[src/rtl/kbd_pkg.sv]
// Shared definitions for the PS/2 set-2 scancode decoder: FSM encoding,
// prefix/modifier scancodes and the make-code to ASCII translation.
package kbd_pkg;

    typedef logic [1:0] kbd_state_t;

    localparam kbd_state_t ST_IDLE   = 2'd0;
    localparam kbd_state_t ST_ACK    = 2'd1;
    localparam kbd_state_t ST_WAIT   = 2'd2;
    localparam kbd_state_t ST_DECODE = 2'd3;

    localparam logic [7:0] SC_EXT    = 8'hE0;
    localparam logic [7:0] SC_BRK    = 8'hF0;
    localparam logic [7:0] SC_LSHIFT = 8'h12;
    localparam logic [7:0] SC_RSHIFT = 8'h59;
    localparam logic [7:0] SC_CAPS   = 8'h58;

    // Returns 0x00 for any code with no printable/control mapping.
    function automatic logic [7:0] sc_to_ascii(input logic [7:0] code, input logic upper);
        logic [7:0] letter;
        logic [7:0] other;
        letter = 8'h00;
        other  = 8'h00;
        case (code)
            8'h1C: letter = 8'h61;
            8'h32: letter = 8'h62;
            8'h21: letter = 8'h63;
            8'h23: letter = 8'h64;
            8'h24: letter = 8'h65;
            8'h2B: letter = 8'h66;
            8'h34: letter = 8'h67;
            8'h33: letter = 8'h68;
            8'h43: letter = 8'h69;
            8'h3B: letter = 8'h6A;
            8'h42: letter = 8'h6B;
            8'h4B: letter = 8'h6C;
            8'h3A: letter = 8'h6D;
            8'h31: letter = 8'h6E;
            8'h44: letter = 8'h6F;
            8'h4D: letter = 8'h70;
            8'h15: letter = 8'h71;
            8'h2D: letter = 8'h72;
            8'h1B: letter = 8'h73;
            8'h2C: letter = 8'h74;
            8'h3C: letter = 8'h75;
            8'h2A: letter = 8'h76;
            8'h1D: letter = 8'h77;
            8'h22: letter = 8'h78;
            8'h35: letter = 8'h79;
            8'h1A: letter = 8'h7A;
            8'h45: other  = 8'h30;
            8'h16: other  = 8'h31;
            8'h1E: other  = 8'h32;
            8'h26: other  = 8'h33;
            8'h25: other  = 8'h34;
            8'h2E: other  = 8'h35;
            8'h36: other  = 8'h36;
            8'h3D: other  = 8'h37;
            8'h3E: other  = 8'h38;
            8'h46: other  = 8'h39;
            8'h29: other  = 8'h20;
            8'h5A: other  = 8'h0D;
            8'h66: other  = 8'h08;
            default: ;
        endcase
        if (letter != 8'h00) begin
            return upper ? (letter - 8'h20) : letter;
        end
        return other;
    endfunction

endpackage

[src/rtl/kbd_fifo.sv]
// First-word-fall-through synchronous FIFO; head reads 0 when empty.
// A push into a full FIFO only succeeds when a pop frees a slot in the same cycle.
module kbd_fifo #(
    parameter int DEPTH = 8,
    parameter int WIDTH = 8
) (
    input  logic             fclk,
    input  logic             rst,
    input  logic             push,
    input  logic [WIDTH-1:0] din,
    input  logic             pop,
    output logic [WIDTH-1:0] dout,
    output logic             empty,
    output logic             full,
    output logic             drop
);

    localparam int AW = $clog2(DEPTH);
    localparam int CW = AW + 1;

    logic [WIDTH-1:0] mem_q [DEPTH];
    logic [WIDTH-1:0] mem_d [DEPTH];
    logic [AW-1:0]    wr_ptr_q, wr_ptr_d;
    logic [AW-1:0]    rd_ptr_q, rd_ptr_d;
    logic [CW-1:0]    count_q, count_d;
    logic             do_push, do_pop;

    assign empty   = (count_q == '0);
    assign full    = (count_q == CW'(DEPTH));
    assign do_pop  = pop && !empty;
    assign do_push = push && (!full || do_pop);
    assign drop    = push && full && !do_pop;
    assign dout    = empty ? '0 : mem_q[rd_ptr_q];

    always_comb begin
        mem_d    = mem_q;
        wr_ptr_d = wr_ptr_q;
        rd_ptr_d = rd_ptr_q;
        count_d  = count_q;
        if (do_push) begin
            mem_d[wr_ptr_q] = din;
            wr_ptr_d        = wr_ptr_q + AW'(1);
        end
        if (do_pop) begin
            rd_ptr_d = rd_ptr_q + AW'(1);
        end
        if (do_push && !do_pop) begin
            count_d = count_q + CW'(1);
        end else if (do_pop && !do_push) begin
            count_d = count_q - CW'(1);
        end
    end

    always_ff @(posedge fclk or negedge rst) begin
        if (!rst) begin
            mem_q    <= '{default: '0};
            wr_ptr_q <= '0;
            rd_ptr_q <= '0;
            count_q  <= '0;
        end else begin
            mem_q    <= mem_d;
            wr_ptr_q <= wr_ptr_d;
            rd_ptr_q <= rd_ptr_d;
            count_q  <= count_d;
        end
    end

endmodule

[src/rtl/kbd_scan_decoder.sv]
// PS/2 set-2 scancode stream to ASCII FIFO: receiver handshake, prefix and
// modifier tracking, translation and overflow reporting.
//   state  | meaning
//   IDLE   | wait for kb_ready, latch byte, raise kb_rdn
//   ACK    | drop kb_rdn
//   WAIT   | wait for receiver to clear kb_ready
//   DECODE | update flags, push translated character
module kbd_scan_decoder
    import kbd_pkg::*;
#(
    parameter int FIFO_DEPTH = 8
) (
    input  logic       fclk,
    input  logic       rst,
    input  logic       kb_ready,
    input  logic [7:0] kb_code,
    output logic       kb_rdn,
    input  logic       cpu_rd,
    output logic [7:0] ascii,
    output logic       fifo_empty,
    output logic       fifo_full,
    output logic       overflow
);

    kbd_state_t state_q, state_d;
    logic [7:0] code_q, code_d;
    logic       kb_rdn_q, kb_rdn_d;
    logic       brk_q, brk_d;
    logic       ext_q, ext_d;
    logic       shift_q, shift_d;
    logic       caps_q, caps_d;
    logic       overflow_q, overflow_d;
    logic       push, drop;
    logic [7:0] xlat;

    assign xlat     = sc_to_ascii(code_q, shift_q ^ caps_q);
    assign kb_rdn   = kb_rdn_q;
    assign overflow = overflow_q;

    always_comb begin
        state_d    = state_q;
        code_d     = code_q;
        kb_rdn_d   = 1'b0;
        brk_d      = brk_q;
        ext_d      = ext_q;
        shift_d    = shift_q;
        caps_d     = caps_q;
        overflow_d = overflow_q | drop;
        push       = 1'b0;
        case (state_q)
            ST_IDLE: begin
                if (kb_ready) begin
                    code_d   = kb_code;
                    kb_rdn_d = 1'b1;
                    state_d  = ST_ACK;
                end
            end
            ST_ACK: state_d = ST_WAIT;
            ST_WAIT: begin
                if (!kb_ready) begin
                    state_d = ST_DECODE;
                end
            end
            ST_DECODE: begin
                state_d = ST_IDLE;
                if (code_q == SC_EXT) begin
                    ext_d = 1'b1;
                end else if (code_q == SC_BRK) begin
                    brk_d = 1'b1;
                end else begin
                    // Extended keys (arrows, right ctrl/alt...) produce nothing here.
                    if (!ext_q) begin
                        if (code_q == SC_LSHIFT || code_q == SC_RSHIFT) begin
                            shift_d = !brk_q;
                        end else if (code_q == SC_CAPS) begin
                            if (!brk_q) begin
                                caps_d = !caps_q;
                            end
                        end else if (!brk_q && xlat != 8'h00) begin
                            push = 1'b1;
                        end
                    end
                    brk_d = 1'b0;
                    ext_d = 1'b0;
                end
            end
            default: state_d = ST_IDLE;
        endcase
    end

    always_ff @(posedge fclk or negedge rst) begin
        if (!rst) begin
            state_q    <= ST_IDLE;
            code_q     <= 8'h00;
            kb_rdn_q   <= 1'b0;
            brk_q      <= 1'b0;
            ext_q      <= 1'b0;
            shift_q    <= 1'b0;
            caps_q     <= 1'b0;
            overflow_q <= 1'b0;
        end else begin
            state_q    <= state_d;
            code_q     <= code_d;
            kb_rdn_q   <= kb_rdn_d;
            brk_q      <= brk_d;
            ext_q      <= ext_d;
            shift_q    <= shift_d;
            caps_q     <= caps_d;
            overflow_q <= overflow_d;
        end
    end

    kbd_fifo #(
        .DEPTH (FIFO_DEPTH),
        .WIDTH (8)
    ) u_fifo (
        .fclk  (fclk),
        .rst   (rst),
        .push  (push),
        .din   (xlat),
        .pop   (cpu_rd),
        .dout  (ascii),
        .empty (fifo_empty),
        .full  (fifo_full),
        .drop  (drop)
    );

endmodule

[config.mk]
export PLATFORM = asap7
export DESIGN_NAME = kbd_scan_decoder
export DESIGN_NICKNAME = d
export VERILOG_FILES = /design/src/rtl/kbd_pkg.sv /design/src/rtl/kbd_fifo.sv /design/src/rtl/kbd_scan_decoder.sv
export SDC_FILE = /design/constraint.sdc
export NUM_CORES = 1
export LEC_CHECK = 0
export BUFFER_PORTS_ARGS = -buffer_cell BUFx2_ASAP7_75t_R
export CAP_MARGIN = 15
export CORE_MARGIN = 3
export CORE_UTILIZATION = 65
export CORNER = WC
export DETAILED_ROUTE_END_ITERATION = 12
export MAX_ROUTING_LAYER = M5
export PLACE_DENSITY = 0.87
export SKIP_LAST_GASP = 1
export SYNTH_ARGS = -nofsm -noshare
export SYNTH_HDL_FRONTEND = slang
export SYNTH_SLANG_ARGS = --single-unit
[constraint.sdc]
# times in ps, capacitances in fF
create_clock -name fclk -period 1970 [get_ports fclk]
set_input_delay 98.5 -clock fclk [delete_from_list [all_inputs] [get_ports fclk]]
set_output_delay 98.5 -clock fclk [all_outputs]
set_load 5 [all_outputs]
# After elaboration in Yosys (flattened, before gate mapping)

Index checks and enable logic that the tools add are counted.

Flip-flop bits (word level): 90
Latch bits: 0
Memory bits (writable): 0
ROM bits: 0
Bits of input ports: 12
Word-level logic and storage cells: 144
Memories: 0

$add $sub $neg: 5
Multiply operators: 0
Div/mod/pow operators: 0
Magnitude comparators: 3
Equality and inequality tests: 51
Shifts and indexed selects: 0
Multiplexer cells: 30
Bitwise operators: 9
Reductions and logical operators: 27

Operator list:

| cell                | count |
|---|---|
| $eq 8x6->1 const B  | 23 |
| $pmux 7 s26         | 1 |
| $eq 8x7->1 const B  | 11 |
| $pmux 6 s13         | 1 |
| $bwmux 64           | 1 |
| $eq 8x5->1 const B  | 8 |
| $mux 8              | 7 |
| $bmux 8 s3          | 1 |
| $demux 8 s3         | 1 |
| $eq 8x8->1 const B  | 2 |
| $reduce_bool 8->1   | 2 |
| $mux 1              | 13 |
| $ge 4x4->1 const B  | 2 |
| $logic_and 1x1->1   | 8 |
| $mux 4              | 2 |
| $not 3->4           | 2 |
| $pmux 2 s4          | 1 |
| $reduce_and 2->1    | 4 |
| $sub 8x6->8 const B | 1 |
| $reduce_and 7->1    | 1 |
| $add 3x1->3 const B | 2 |
| $logic_not 1->1     | 6 |
| $ne 2x2->1 const B  | 3 |
| $not 1->1           | 5 |
| other kinds (14)    | 17 |

# Longest topological paths before layout

Gate-level depths: netlist (run 1).

Word-level depth: 20
Gate-level depth with buffers: 16
Gate-level depth less buffers: 12

# Cells and area by module

A second synthesis (run 1) with hierarchy kept.

Cell total of the unflattened synthesis: 612
Area, all modules: 80.992 µm²

Modules (own cells, without submodules):

| module           | times used | cells each | area each (µm²) |
|---|---|---|---|
| kbd_fifo         | 1          | 457        | 60.740 |
| kbd_scan_decoder | 1          | 155        | 20.252 |

# Worst setup path after synthesis (run 1)

No wires, ideal clock.

Path type: register -> register
Start point: register code_q[7]
End point: register u_fifo.count_q[2]
Library setup time: 39.4 ps
Arrival time: 756.3 ps
Data required time: 1930.6 ps
Slack: 1174.3 ps
Cell stages (with the launch flop): 17
Buffers on the path: 4
Period minus slack after synthesis: 795.7 ps
Cells stage by stage: DFFASRHQNx1 > AND2x4 > BUFx12f > AND3x1 > BUFx6f > AO222x2 > OR3x1 > OR4x1 > BUFx6f > OR5x1 > BUFx6f > NAND2x2 > INVx4 > FAx1 > NOR2x1 > AO22x2 > XNOR2x1

Cells in the longest elaborated chain, start to end: 19
Elaborated cells between the ends (all ways): 68
Those cells by class: add/sub (1); eq/ne (44); mux (14); reduce/logical (9)

RTL lines:

| what                                     | RTL line                | text |
|---|---|---|
| start: declaration                       | kbd_scan_decoder.sv:26  | `logic [7:0] code_q, code_d;` |
| start signal: assignment                 | kbd_scan_decoder.sv:103 | `code_q <= code_d;` |
| $eq 8x5->1, or another cell as far along | kbd_pkg.sv:24           | `case (code)` |
| $pmux 7 s26                              | kbd_pkg.sv:24           |  |
| $sub 8x6->8                              | kbd_pkg.sv:67           | `return upper ? (letter - 8'h20) : letter;` |
| $mux 8                                   | kbd_pkg.sv:67           |  |
| $mux 8                                   | kbd_pkg.sv:66           | `if (letter != 8'h00) begin` |
| $mux 8                                   | kbd_pkg.sv:69           | `return other;` |
| $reduce_bool 8->1                        | kbd_scan_decoder.sv:79  | `end else if (!brk_q && xlat != 8'h00) begin` |
| $logic_and 1x1->1                        | kbd_scan_decoder.sv:79  |  |
| [3 not listed]                           | -                       |  |
| $mux 1                                   | kbd_scan_decoder.sv:72  | `if (!ext_q) begin` |
| $mux 1                                   | kbd_scan_decoder.sv:68  | `end else if (code_q == SC_BRK) begin` |
| $mux 1 *                                 | kbd_scan_decoder.sv:66  | `if (code_q == SC_EXT) begin` |
| $mux 1 *                                 | kbd_scan_decoder.sv:50  | `case (state_q)` |
| $logic_and 1x1->1 *                      | kbd_fifo.sv:31          | `assign do_push = push && (!full \|\| do_pop);` |
| $logic_not 1->1                          | kbd_fifo.sv:49          | `end else if (do_pop && !do_push) begin` |
| $logic_and 1x1->1                        | kbd_fifo.sv:49          |  |
| $reduce_bool 2->1 (no source line)       | -                       |  |
| end signal: assignment                   | kbd_fifo.sv:64          | `count_q <= count_d;` |
| end: declaration                         | kbd_fifo.sv:25          | `logic [CW-1:0] count_q, count_d;` |

Every way passes the cells marked *; elsewhere a longest branch is shown, timed or not. The select of a mux whose other input is x is not followed.
A chain may end at the register's enable or synchronous reset.

# Worst setup path in the final report (run 1)

Start point: register code_q[2]
End point: register u_fifo.count_q[2]

Same word-level chain as after synthesis.

==> results.toml, run 1 <==
[run_status]
outcome = "completed"

[yosys]
ys_types = 41
synth_warnings = 1
syn_area_sq_um = 75.4
netlist_instances = 555
seq_area_frac_synth_pct = 41.2
yosys_register_bits = 82
avgSynthCellArea_sq_um = 0.136

[timing]
relSlewSlack_pct = 13.7
slew_viol_final = 0
timing.final.ws_setup_ps = 1083
holdWs_ps = 27.3
setup_tns_ps = 0
post-route-period-util_pct = 45.0
finalHoldViolCount = 0
fin_crit_ps = 887
fmax_mhz = 1130
setup_viol = 0
grt_setup_unrepaired = "false"
skew_ps = 7.89
tightest_slew_ps = 276

[place]
gp_congestion = 0.652
dp.cells = 699
place_area_sq_um = 79.7
pre_cts_ws_ps = 1100
dp_hpwl_um = 1090
port_buffers = 22

[hold_path]
min-delay-path-class = "input pin to flop"
whs_path_depth = 2

[clock_tree]
holdBufCountCts = 0
ctsResizeCount = 0
path_clk_slew_ps = 39
clockBufferDepth = 2
cts_setup_buffers = 0
cts_root_buf = "BUFx4"
cts_tree = "built"
clkLatencyLatePin_ps = 96
htree_levels = 3
clock_sinks = 82
cts_made_buffers = 9

[detailed_routing]
first_pass_iters = 6
drt_iter0_drc = 209
drc = 0
wl_per_cell_um = 2.08
ant_nets = 0
vias = 5412
viasPerCell = 7.58
routed_wl_um = 1490

[finish]
area.growth.synth_to_final_pct = 7.77
register_area_sq_um = 31.1
nets = 645
design_area_sq_um = 81.3
diodes = 0
fillCellCount = 598
drive_gt1_share_pct = 28.0
multi_input_area_sq_um = 38.7
fin_util_pct = 71.8
fin_cells = 714

[setup_path]
crit_top_cell = "NOR2x1"
crit_required_ps = 2034
crit_arrival_ps = 951
path_cells = "NOR2x1, AND3x1, AO222x2, OR3x1, OR4x1, OR5x1, NAND2x2, INVx4, FAx1, NOR2x1, AO22x2, XNOR2x1"
cp_max_fo = 14
worst_path_max_delay_cell = "DFFASRHQNx1"
path_class = "flop to flop"
cpPeakStageDelay_ps = 163
rr_worst_depth = 12
worstSetupEndpointType = "flop"
critPathLaunchType = "flop"

[power]
leakagePower_nw = 821
power_density_nw_per_um2 = 2600
peakVddDrop_v = 0.00153
total_power_mw = 0.212

[flow_run]
maxCapViolations = 0

[global_route]
grt_pass1_vias = 4754
grt_max_degree = 45
grt_remaining_overflow = 0
grt_pass1_wl_um = 2370
grt_usage_pct = 8.16

[floorplan]
die_area_sq_um = 281
rows = 39
start_util_pct = 66.6
io_pins = 24
core_area_sq_um = 113
die_x_um = 16.8
die_y_um = 16.8
## final timing paths
path / start / end / slack, ps
max: code_q[2] / u_fifo.count_q[2] / 1083
min: kb_code[0] / code_q[0] / 27
max reg2reg: code_q[2] / u_fifo.count_q[2] / 1083
min reg2reg: overflow / overflow / 81
max in group asynchronous: rst / u_fifo.mem_q[40] / 1739
min in group asynchronous: rst / u_fifo.count_q[2] / 30
## area by class of cell
cell class	count	share of cell area, %
Multi-Input combinational cell	382	47.6
Clock buffer	11	1.56
Sequential cell	82	38.2
Tap cell	78	2.80
Clock inverter	4	0.395
Inverter	50	2.74
Tie cell	83	4.47
Timing Repair Buffer	24	2.19
## placed cells by master (no fill, tap or decap), types with 22 or more instances in the layout
master / synthesis / final
DFFASRHQNx1: 82 / 82
OA211x2: 29 / 29
NAND2x1: 88 / 88
OA21x2: 62 / 62
BUFx2: 32 / 22
INVx1: 49 / 49
AND3x1: 22 / 22
OR3x1: 26 / 26
TIEHIx1: 1 / 82
## worst max-delay path: cells and delay by family, from the launching register on
kind                       cells  cell delay [ps]
AOI/OAI and AO/OA              2              129
xor gates and xnor gates       1               17
adders and majority gates      1               42
buffers and inverters          1               19
DFF                            1              163
and+or+nand+nor                7              479
## synth_stat cells
| library cell | count | area share, % |
|---|---|---|
| NAND2x2 | 1 | 0.19 |
| AO21x1 | 19 | 2.2 |
| AND2x4 | 1 | 0.19 |
| XOR2x2 | 3 | 0.64 |
| OR5x1 | 10 | 1.5 |
| DFFASRHQNx1 | 82 | 41 |
| NAND2x1 | 88 | 10 |
| AND3x1 | 22 | 2.6 |
| OA211x2 | 29 | 4.5 |
| INVx1 | 49 | 2.8 |
| AOI21x1 | 3 | 0.46 |
| BUFx3 | 2 | 0.23 |
| INVx4 | 1 | 0.12 |
| OAI21x1 | 6 | 0.93 |
| AO222x2 | 2 | 0.46 |
| XNOR2x1 | 1 | 0.23 |
| OR3x1 | 26 | 3.0 |
| OR4x2 | 1 | 0.15 |
| AND2x2 | 16 | 1.9 |
| AO22x1 | 1 | 0.17 |
| OA22x2 | 1 | 0.19 |
| BUFx12f | 1 | 0.35 |
| TIEHIx1 | 1 | 0.058 |
| AO32x1 | 10 | 1.5 |
| OA21x2 | 62 | 8.4 |
| AND5x1 | 3 | 0.46 |
| XNOR2x2 | 8 | 1.7 |
| OR4x1 | 8 | 1.1 |
| TIELOx1 | 1 | 0.058 |
| BUFx6f | 3 | 0.58 |
| BUFx4f | 1 | 0.15 |
| AOI22x1 | 5 | 0.97 |
| AO22x2 | 1 | 0.19 |
| AND4x1 | 15 | 2.0 |
| NAND3x1 | 2 | 0.43 |
| FAx1 | 1 | 0.27 |
| NOR3x1 | 2 | 0.43 |
| NOR2x1 | 19 | 2.2 |
| BUFx2 | 32 | 3.1 |
| AO221x1 | 3 | 0.58 |
| OR2x2 | 13 | 1.5 |
## registers in the layout, summed over array words and instances, names as in the netlist
name,flops
u_fifo.mem_q,56
u_fifo.wr_ptr_q,3
u_fifo.rd_ptr_q,3
brk_q,1
u_fifo.count_q,4
caps_q,1
shift_q,1
kb_rdn,1
ext_q,1
code_q,8
state_q,2
overflow,1
## layer usage
layer	vias to the layer above	routed length (um)	global-route usage [%]
M5	0	32	1.42
M2	2900	500	14.1
M3	467	758	12.9
M6	0	0	-
M7	-	0	-
M1	1994	-	-
M4	51	194	1.96
## power breakdown
group          internal, mW  total [mW]  switching [mW]
clock               0.00986      0.0231          0.0132
combinational        0.0528       0.114          0.0608
sequential           0.0553      0.0743          0.0187
total                 0.118       0.212          0.0927
## kinds of logic (layout without fill, tap and decap cells)
| group | count (synthesis) | count (layout) | synth area share (%) |
|---|---|---|---|
| other | 2 | 83 | 0.116 |
| XOR/XNOR | 12 | 12 | 2.57 |
| AND/OR/NAND/NOR | 227 | 227 | 27.9 |
| buffers and inverters | 89 | 89 | 7.37 |
| adder cells (fa/ha/maj) | 1 | 1 | 0.271 |
| AO/OA/AOI/OAI | 142 | 142 | 20.6 |
| flip-flops | 82 | 82 | 41.2 |
(Power assumes the default switching activity.)
==> inputs of run 2 (changes only) <==
- ABC_AREA: unset -> 1
- CORE_UTILIZATION: 65 -> 56
- PLACE_DENSITY: 0.87 -> 0.8
- clock period: 1970 -> 771 ps (I/O delays scaled with it)
==> run 2 against run 1 <==
Net effect:
- highest routed layer unchanged
- combinational power rose to 3.1 times the previous value
- fmax rose by 19%
- critical path depth rose by 3
- sequential cell count did not move
==> results.toml, run 2 <==
[clock_tree]
ctsResizeCount = 0
clockBufferDepth = 2
cts_root_buf = "BUFx4"
clkLatencyLatePin_ps = 95
cts_made_buffers = 9
clock_sinks = 82
path_clk_slew_ps = 40
htree_levels = 3
cts_tree = "built"

[timing]
setup_viol = 0
timing.final.ws_setup_ps = 26.2
relSlewSlack_pct = 23.4
fin_crit_ps = 745
tightest_slew_ps = 245
setup_tns_ps = 0
slew_viol_final = 0
post-route-period-util_pct = 96.6
fmax_mhz = 1340
skew_ps = 7.18
finalHoldViolCount = 0
grt_setup_unrepaired = "false"

[power]
switching_share_pct = 48.5
clockPowerShare_pct = 10.9
power_density_nw_per_um2 = 6090
seqPwrFrac_pct = 28.6
combPwrFrac_pct = 60.5
power_switching_mw = 0.279
internal_power_mw = 0.296
leakagePower_nw = 948
peakVddDrop_v = 0.00166

[yosys]
ys_types = 40
syn_area_sq_um = 86.6
synthFlopType = "DFFASRHQNx1"
synth_top_area_share_pct = 35.9
yosysTopAreaCell = "DFFASRHQNx1"
yosys_register_bits = 82
avgSynthCellArea_sq_um = 0.135
ys_async_sr_fraction_pct = 100
ys_top_cells_by_area = "DFFASRHQNx1 (36%), NAND2x1 (8.1%), NOR2x1 (8.0%), OAI21x1 (7.5%), NAND2x2 (5.7%)"
netlist_instances = 641
seq_area_frac_synth_pct = 35.9
ys_top_cells_by_count = "INVx1 (83), DFFASRHQNx1 (82), NAND2x1 (80)"
synth_warnings = 1
synth_most_common_cell = "INVx1"

[global_route]
grt_pass1_vias = 5318
grt_usage_pct = 7.35
grt_remaining_overflow = 0
grt_pass1_wl_um = 2560
grt_max_degree = 54

[place]
gp_congestion = 0.632
port_buffers = 22
dp_hpwl_um = 1220
pre_cts_ws_ps = 26.4

[detailed_routing]
viasPerCell = 6.57
wl_per_cell_um = 1.83
vias = 5630
ant_nets = 0
drt_iter0_drc = 123
drc = 0
routed_wl_um = 1570
first_pass_iters = 4

[hold_path]
min-delay-path-class = "input pin to flop"

[setup_path]
critPathLaunchType = "flop"
cp_max_fo = 16
cp_num_buf_inv = 2
crit_required_ps = 831
worstSetupEndpointType = "flop"
cpPeakStageDelay_ps = 86
crit_top_cell = "NOR2x1"
worst_path_max_delay_cell = "DFFASRHQNx1"
crit_arrival_ps = 804
path_cells = "BUFx2, NOR2x2, NAND2x2, NOR2x1, NOR2x1, NAND2x2, NOR2x1, NAND2x1, NOR2x1, AOI21x1, NAND2x2, OR3x1, BUFx3, NAND2x1, OAI21x1"
path_class = "flop to flop"
crit_family = "simple AND/OR/NAND/NOR gates"

[finish]
regMostFlops = "u_fifo.mem_q"
nets = 776
diodes = 0
final_common_cell = "INVx1"
drive_gt1_share_pct = 24.0
fin_util_pct = 63.0
register_area_sq_um = 31.1
area.growth.synth_to_final_pct = 9.26
reg_top3 = "u_fifo.mem_q (56), code_q (8), u_fifo.count_q (4)"
largest_register_ffs = 56
fillCellCount = 775
final_cell_mix = "INVx1 (83), DFFASRHQNx1 (82), TIEHIx1 (82), NAND2x1 (80), NOR2x1 (79)"
multi_input_area_sq_um = 46.3

[floorplan]
die_area_sq_um = 340
start_util_pct = 57.7
die_y_um = 18.4
core_area_sq_um = 150
rows = 45
die_x_um = 18.4
io_pins = 24

[run_status]
outcome = "completed"

[flow_run]
maxCapViolations = 0
## run 2: cell count changes after synthesis, sizes merged, moves of 8 or more
| cell | previous run | this run |
|---|---|---|
| OA211 | 29 | 6 |
| NAND2 | 89 | 114 |
| AO32 | 10 | 1 |
| AO21 | 19 | 55 |
| OAI21 | 6 | 56 |
| AND3 | 22 | 8 |
| NOR2 | 19 | 94 |
| OA21 | 62 | 20 |
| OR5 | 10 | 2 |
| INV | 50 | 92 |
| AND2 | 17 | 9 |
| XNOR2 | 9 | 1 |
| OR2 | 13 | 2 |
| AND4 | 15 | 0 |
## run 2: per-layer routing
metal  share of wire (%)  vias up  routed length, um  track usage [%]
M1                     -     2195                  -                -
M2                    36     3128                571             12.7
M3                    51      284                802             11.7
M4                    10       23                164             1.50
M5                   1.8        0                 29             1.35
M6                     0        0                  0                -
M7                     0        -                  0                -
## run 2: cells by family after synthesis
group,count (synthesis),synth area share (%)
DFF,82,35.9
and+or+nand+nor,270,32.3
buffers and inverters,124,10.5
adders and majority gates,1,0.236
AOI/OAI and AO/OA,153,19.3
xor gates and xnor gates,9,1.67
other,2,0.101
## run 2: worst min-delay path: cells and delay by family
| kind | cells | cell delay, ps |
|---|---|---|
| buffers and inverters | 3 | 75 |
| AO/OA/AOI/OAI | 1 | 30 |
## run 2: layout make-up
cell class | count | share of cell area [%]
sequential | 82 | 32.8
tie | 83 | 3.84
clock inverter | 4 | 0.647
inverter | 92 | 4.48
tap | 90 | 2.77
multi-input combinational | 433 | 49.0
clock buffer | 11 | 1.37
timing repair buffer | 62 | 5.08
## run 2: path summary, 6_finish.rpt
check | from | to | slack, ps | cells after the start
worst max-delay path | code_q[5] | u_fifo.mem_q[24] | 26 | 15
worst min-delay path | kb_code[3] | code_q[3] | 21 | 4
worst max register to register | code_q[5] | u_fifo.mem_q[24] | 26 | 15
worst min register to register | u_fifo.mem_q[32] | u_fifo.mem_q[32] | 81 | 1
max in group asynchronous | rst | u_fifo.mem_q[25] | 675 | 3
min in group asynchronous | rst | u_fifo.mem_q[11] | 21 | 3
## run 2: metrics by stage
stage	cell area, sq um	hold WS, ps	power (mW)	cells
finish	94.6	20.6	0.577	857
global route	94.6	14.9	0.601	857
CTS	94.0	17.5	0.573	851
detailed placement	90.7	68.7	0.510	816
global placement	90.7	67.8	0.504	816
floorplan	90.2	10.3	0.476	722
## run 2: power by group through the flow
stage	clock, mW	combinational, mW	sequential (mW)
final	0.0629	0.349	0.165
after CTS	0.0634	0.339	0.170
after global routing	0.0668	0.367	0.168
after floorplan	0	0.316	0.161
after global placement	0	0.332	0.172
after detailed placement	0	0.336	0.173
## run 2: repair_timing
| item | CTS | global route |
|---|---|---|
| setup endpoints to repair | 0 | 32 |
| hold endpoints to repair | 38 | 0 |
| setup buffers | 0 | 6 |
| hold buffers | 20 | 0 |
==> inputs of run 3 (changes only) <==
- CAP_MARGIN: 15 -> unset
- clock period: 771 -> 600 ps (I/O delays scaled with it)
==> run 3 against run 2 <==
Net effect:
- the flow now finishes with violations (setup timing)
- power rose by 42%
- die area is the same
- sequential power grew 27%
- final cell count is 9.9% higher
- via count increased by 8.0%
- clock skew shrank 0.45 ps
- combinational power up 52%
- largest cell class unchanged
- fmax rose by 14%
- clock power up 26%
- non-clock buffer count grew 83
- critical path type unchanged
==> results.toml, run 3 (synthesis results as in run 2) <==
[run_status]
outcome = "finished, violations left"
violations = "setup timing"

[detailed_routing]
vias = 6078
drc = 0
ant_nets = 0
first_pass_iters = 4
viasPerCell = 6.45
routed_wl_um = 1720
m2_length_um = 600
routed-wl-m3_um = 908
drt_iter0_drc = 106
wl_m4_um = 180
wl_per_cell_um = 1.83

[setup_path]
worst_path_max_delay_cell = "DFFASRHQNx1"
rr_worst_depth = 14
cp_max_fo = 7
path_class = "flop to flop"
crit_required_ps = 665
r2r_slack_ps = -55
crit_start = "code_q[0]"
worstSetupEndpointType = "flop"
crit_top_cell = "NOR2x1"
critPathLaunchType = "flop"
worstReg2RegEnd = "u_fifo.mem_q[0]"
crit_arrival_ps = 721
r2r_start = "code_q[0]"
cpPeakStageDelay_ps = 128
path_cells = "BUFx3, NOR2x2, NAND2x2, NOR2x1, NOR2x1, NAND3x1, NOR2x1, NAND2x2, NOR2x1, AOI21x1, NAND2x1, OR3x1, BUFx6f, OAI21x1"

[clock_tree]
clockBufferDepth = 2
htree_levels = 3
path_clk_slew_ps = 41
clkLatencyLatePin_ps = 96
clock_sinks = 82
cts_tree = "built"
cts_root_buf = "BUFx4"
cts_made_buffers = 9

[global_route]
grt_max_degree = 48
grt_pass1_vias = 5717
grt_remaining_overflow = 0
grt_pass1_wl_um = 2760
grt_usage_pct = 7.94

[finish]
fin_cells = 942
diodes = 0
multi_input_area_sq_um = 47.9
fillCellCount = 709
area.growth.synth_to_final_pct = 20.3
largest_register_ffs = 56
regMostFlops = "u_fifo.mem_q"
nets = 860
drive_gt1_share_pct = 34.5
final_cell_mix = "BUFx2 (102), DFFASRHQNx1 (82), TIEHIx1 (82), INVx1 (80), NAND2x1 (70)"
final_common_cell = "BUFx2"
register_area_sq_um = 31.1
reg_top3 = "u_fifo.mem_q (56), code_q (8), u_fifo.count_q (4)"

[timing]
slew_viol_final = 0
grt_setup_unrepaired = "true"
fin_crit_ps = 655
skew_ps = 6.74
post-route-period-util_pct = 109
finalHoldViolCount = 0
timing.final.ws_setup_ps = -55.5
tightest_slew_ps = 229
setup_viol = 63
fmax_mhz = 1530
relSlewSlack_pct = 28.4

[power]
peakVddDrop_v = 0.00239
power_density_nw_per_um2 = 7840
leakagePower_nw = 1170

[floorplan]
die_x_um = 18.4
die_area_sq_um = 340
io_pins = 24
core_area_sq_um = 150
start_util_pct = 57.7
rows = 45
die_y_um = 18.4

[place]
port_buffers = 22
gp_congestion = 0.665
dp_hpwl_um = 1290
dp.cells = 888
pre_cts_ws_ps = -47.3

[flow_run]
maxCapViolations = 0

[hold_path]
min-delay-path-class = "input pin to asynchronous set/reset pin"
==> run 3: changes by cell type in the layout (fill, tap and decap cells not counted), moves of 6 or more <==
cell,change
BUFx2,+52
BUFx3,+6
BUFx6f,+24
NAND2x1,-10
NAND2x2,+11
NOR2x1,-11
NOR2x2,+11
==> run 3: metal layers <==
metal  share of wire [%]  global-route usage (%)
M7                     0                       -
M6                     0                       -
M5                   1.9                    1.48
M4                    10                    1.55
M3                    53                    13.1
M2                    35                    13.2
==> run 3: through the flow <==
stage               hold slack, ps  total power, mW  utilization [%]  cell area [sq um]  TNS, ps
finish                        5.28            0.817             69.3                104    -2673
global route                  4.44            0.848             69.3                104    -4089
CTS                           6.53            0.805             68.3                103    -2573
detailed placement            66.8            0.712             65.0               97.7    -2184
global placement              66.3            0.703             65.0               97.7    -1404
floorplan                     1.75            0.616                -               90.6    -2144
==> run 3: cell type report <==
| class | instances | share of cell area (%) |
|---|---|---|
| Timing Repair Buffer | 145 | 12.2 |
| Multi-Input combinational cell | 434 | 46.0 |
| Clock buffer | 10 | 1.05 |
| Inverter | 92 | 4.14 |
| Tie cell | 83 | 3.48 |
| Sequential cell | 82 | 29.8 |
| Clock inverter | 6 | 0.770 |
| Tap cell | 90 | 2.52 |
==> run 3: power breakdown <==
group	total [mW]	internal [mW]	switching (mW)
clock network	0.0791	0.0305	0.0486
registers	0.209	0.172	0.0370
logic	0.529	0.225	0.303
==> run 3: worst max-delay path by stage <==
stage	slack (ps)	cells after the start	to
after floorplan	-54	15	u_fifo.count_q[2]
after global placement	-34	15	u_fifo.count_q[2]
after detailed placement	-47	17	u_fifo.mem_q[46]
after CTS	-48	16	u_fifo.mem_q[43]
after global routing	-77	14	u_fifo.mem_q[0]
final	-55	14	u_fifo.mem_q[0]
==> run 3: repair_timing <==
action	in CTS	in global routing
endpoints found under the hold margin	56	0
pin swaps	28	18
setup buffers	10	4
hold buffers	21	0
endpoints found under the setup margin	63	64
gates cloned	1	2
==> run 3: critical path: cells and delay by family (launching register included) <==
family | cells | cell delay, ps
and+or+nand+nor | 10 | 333
AOI/OAI and AO/OA | 2 | 62
DFF | 1 | 128
buffers and inverters | 2 | 98
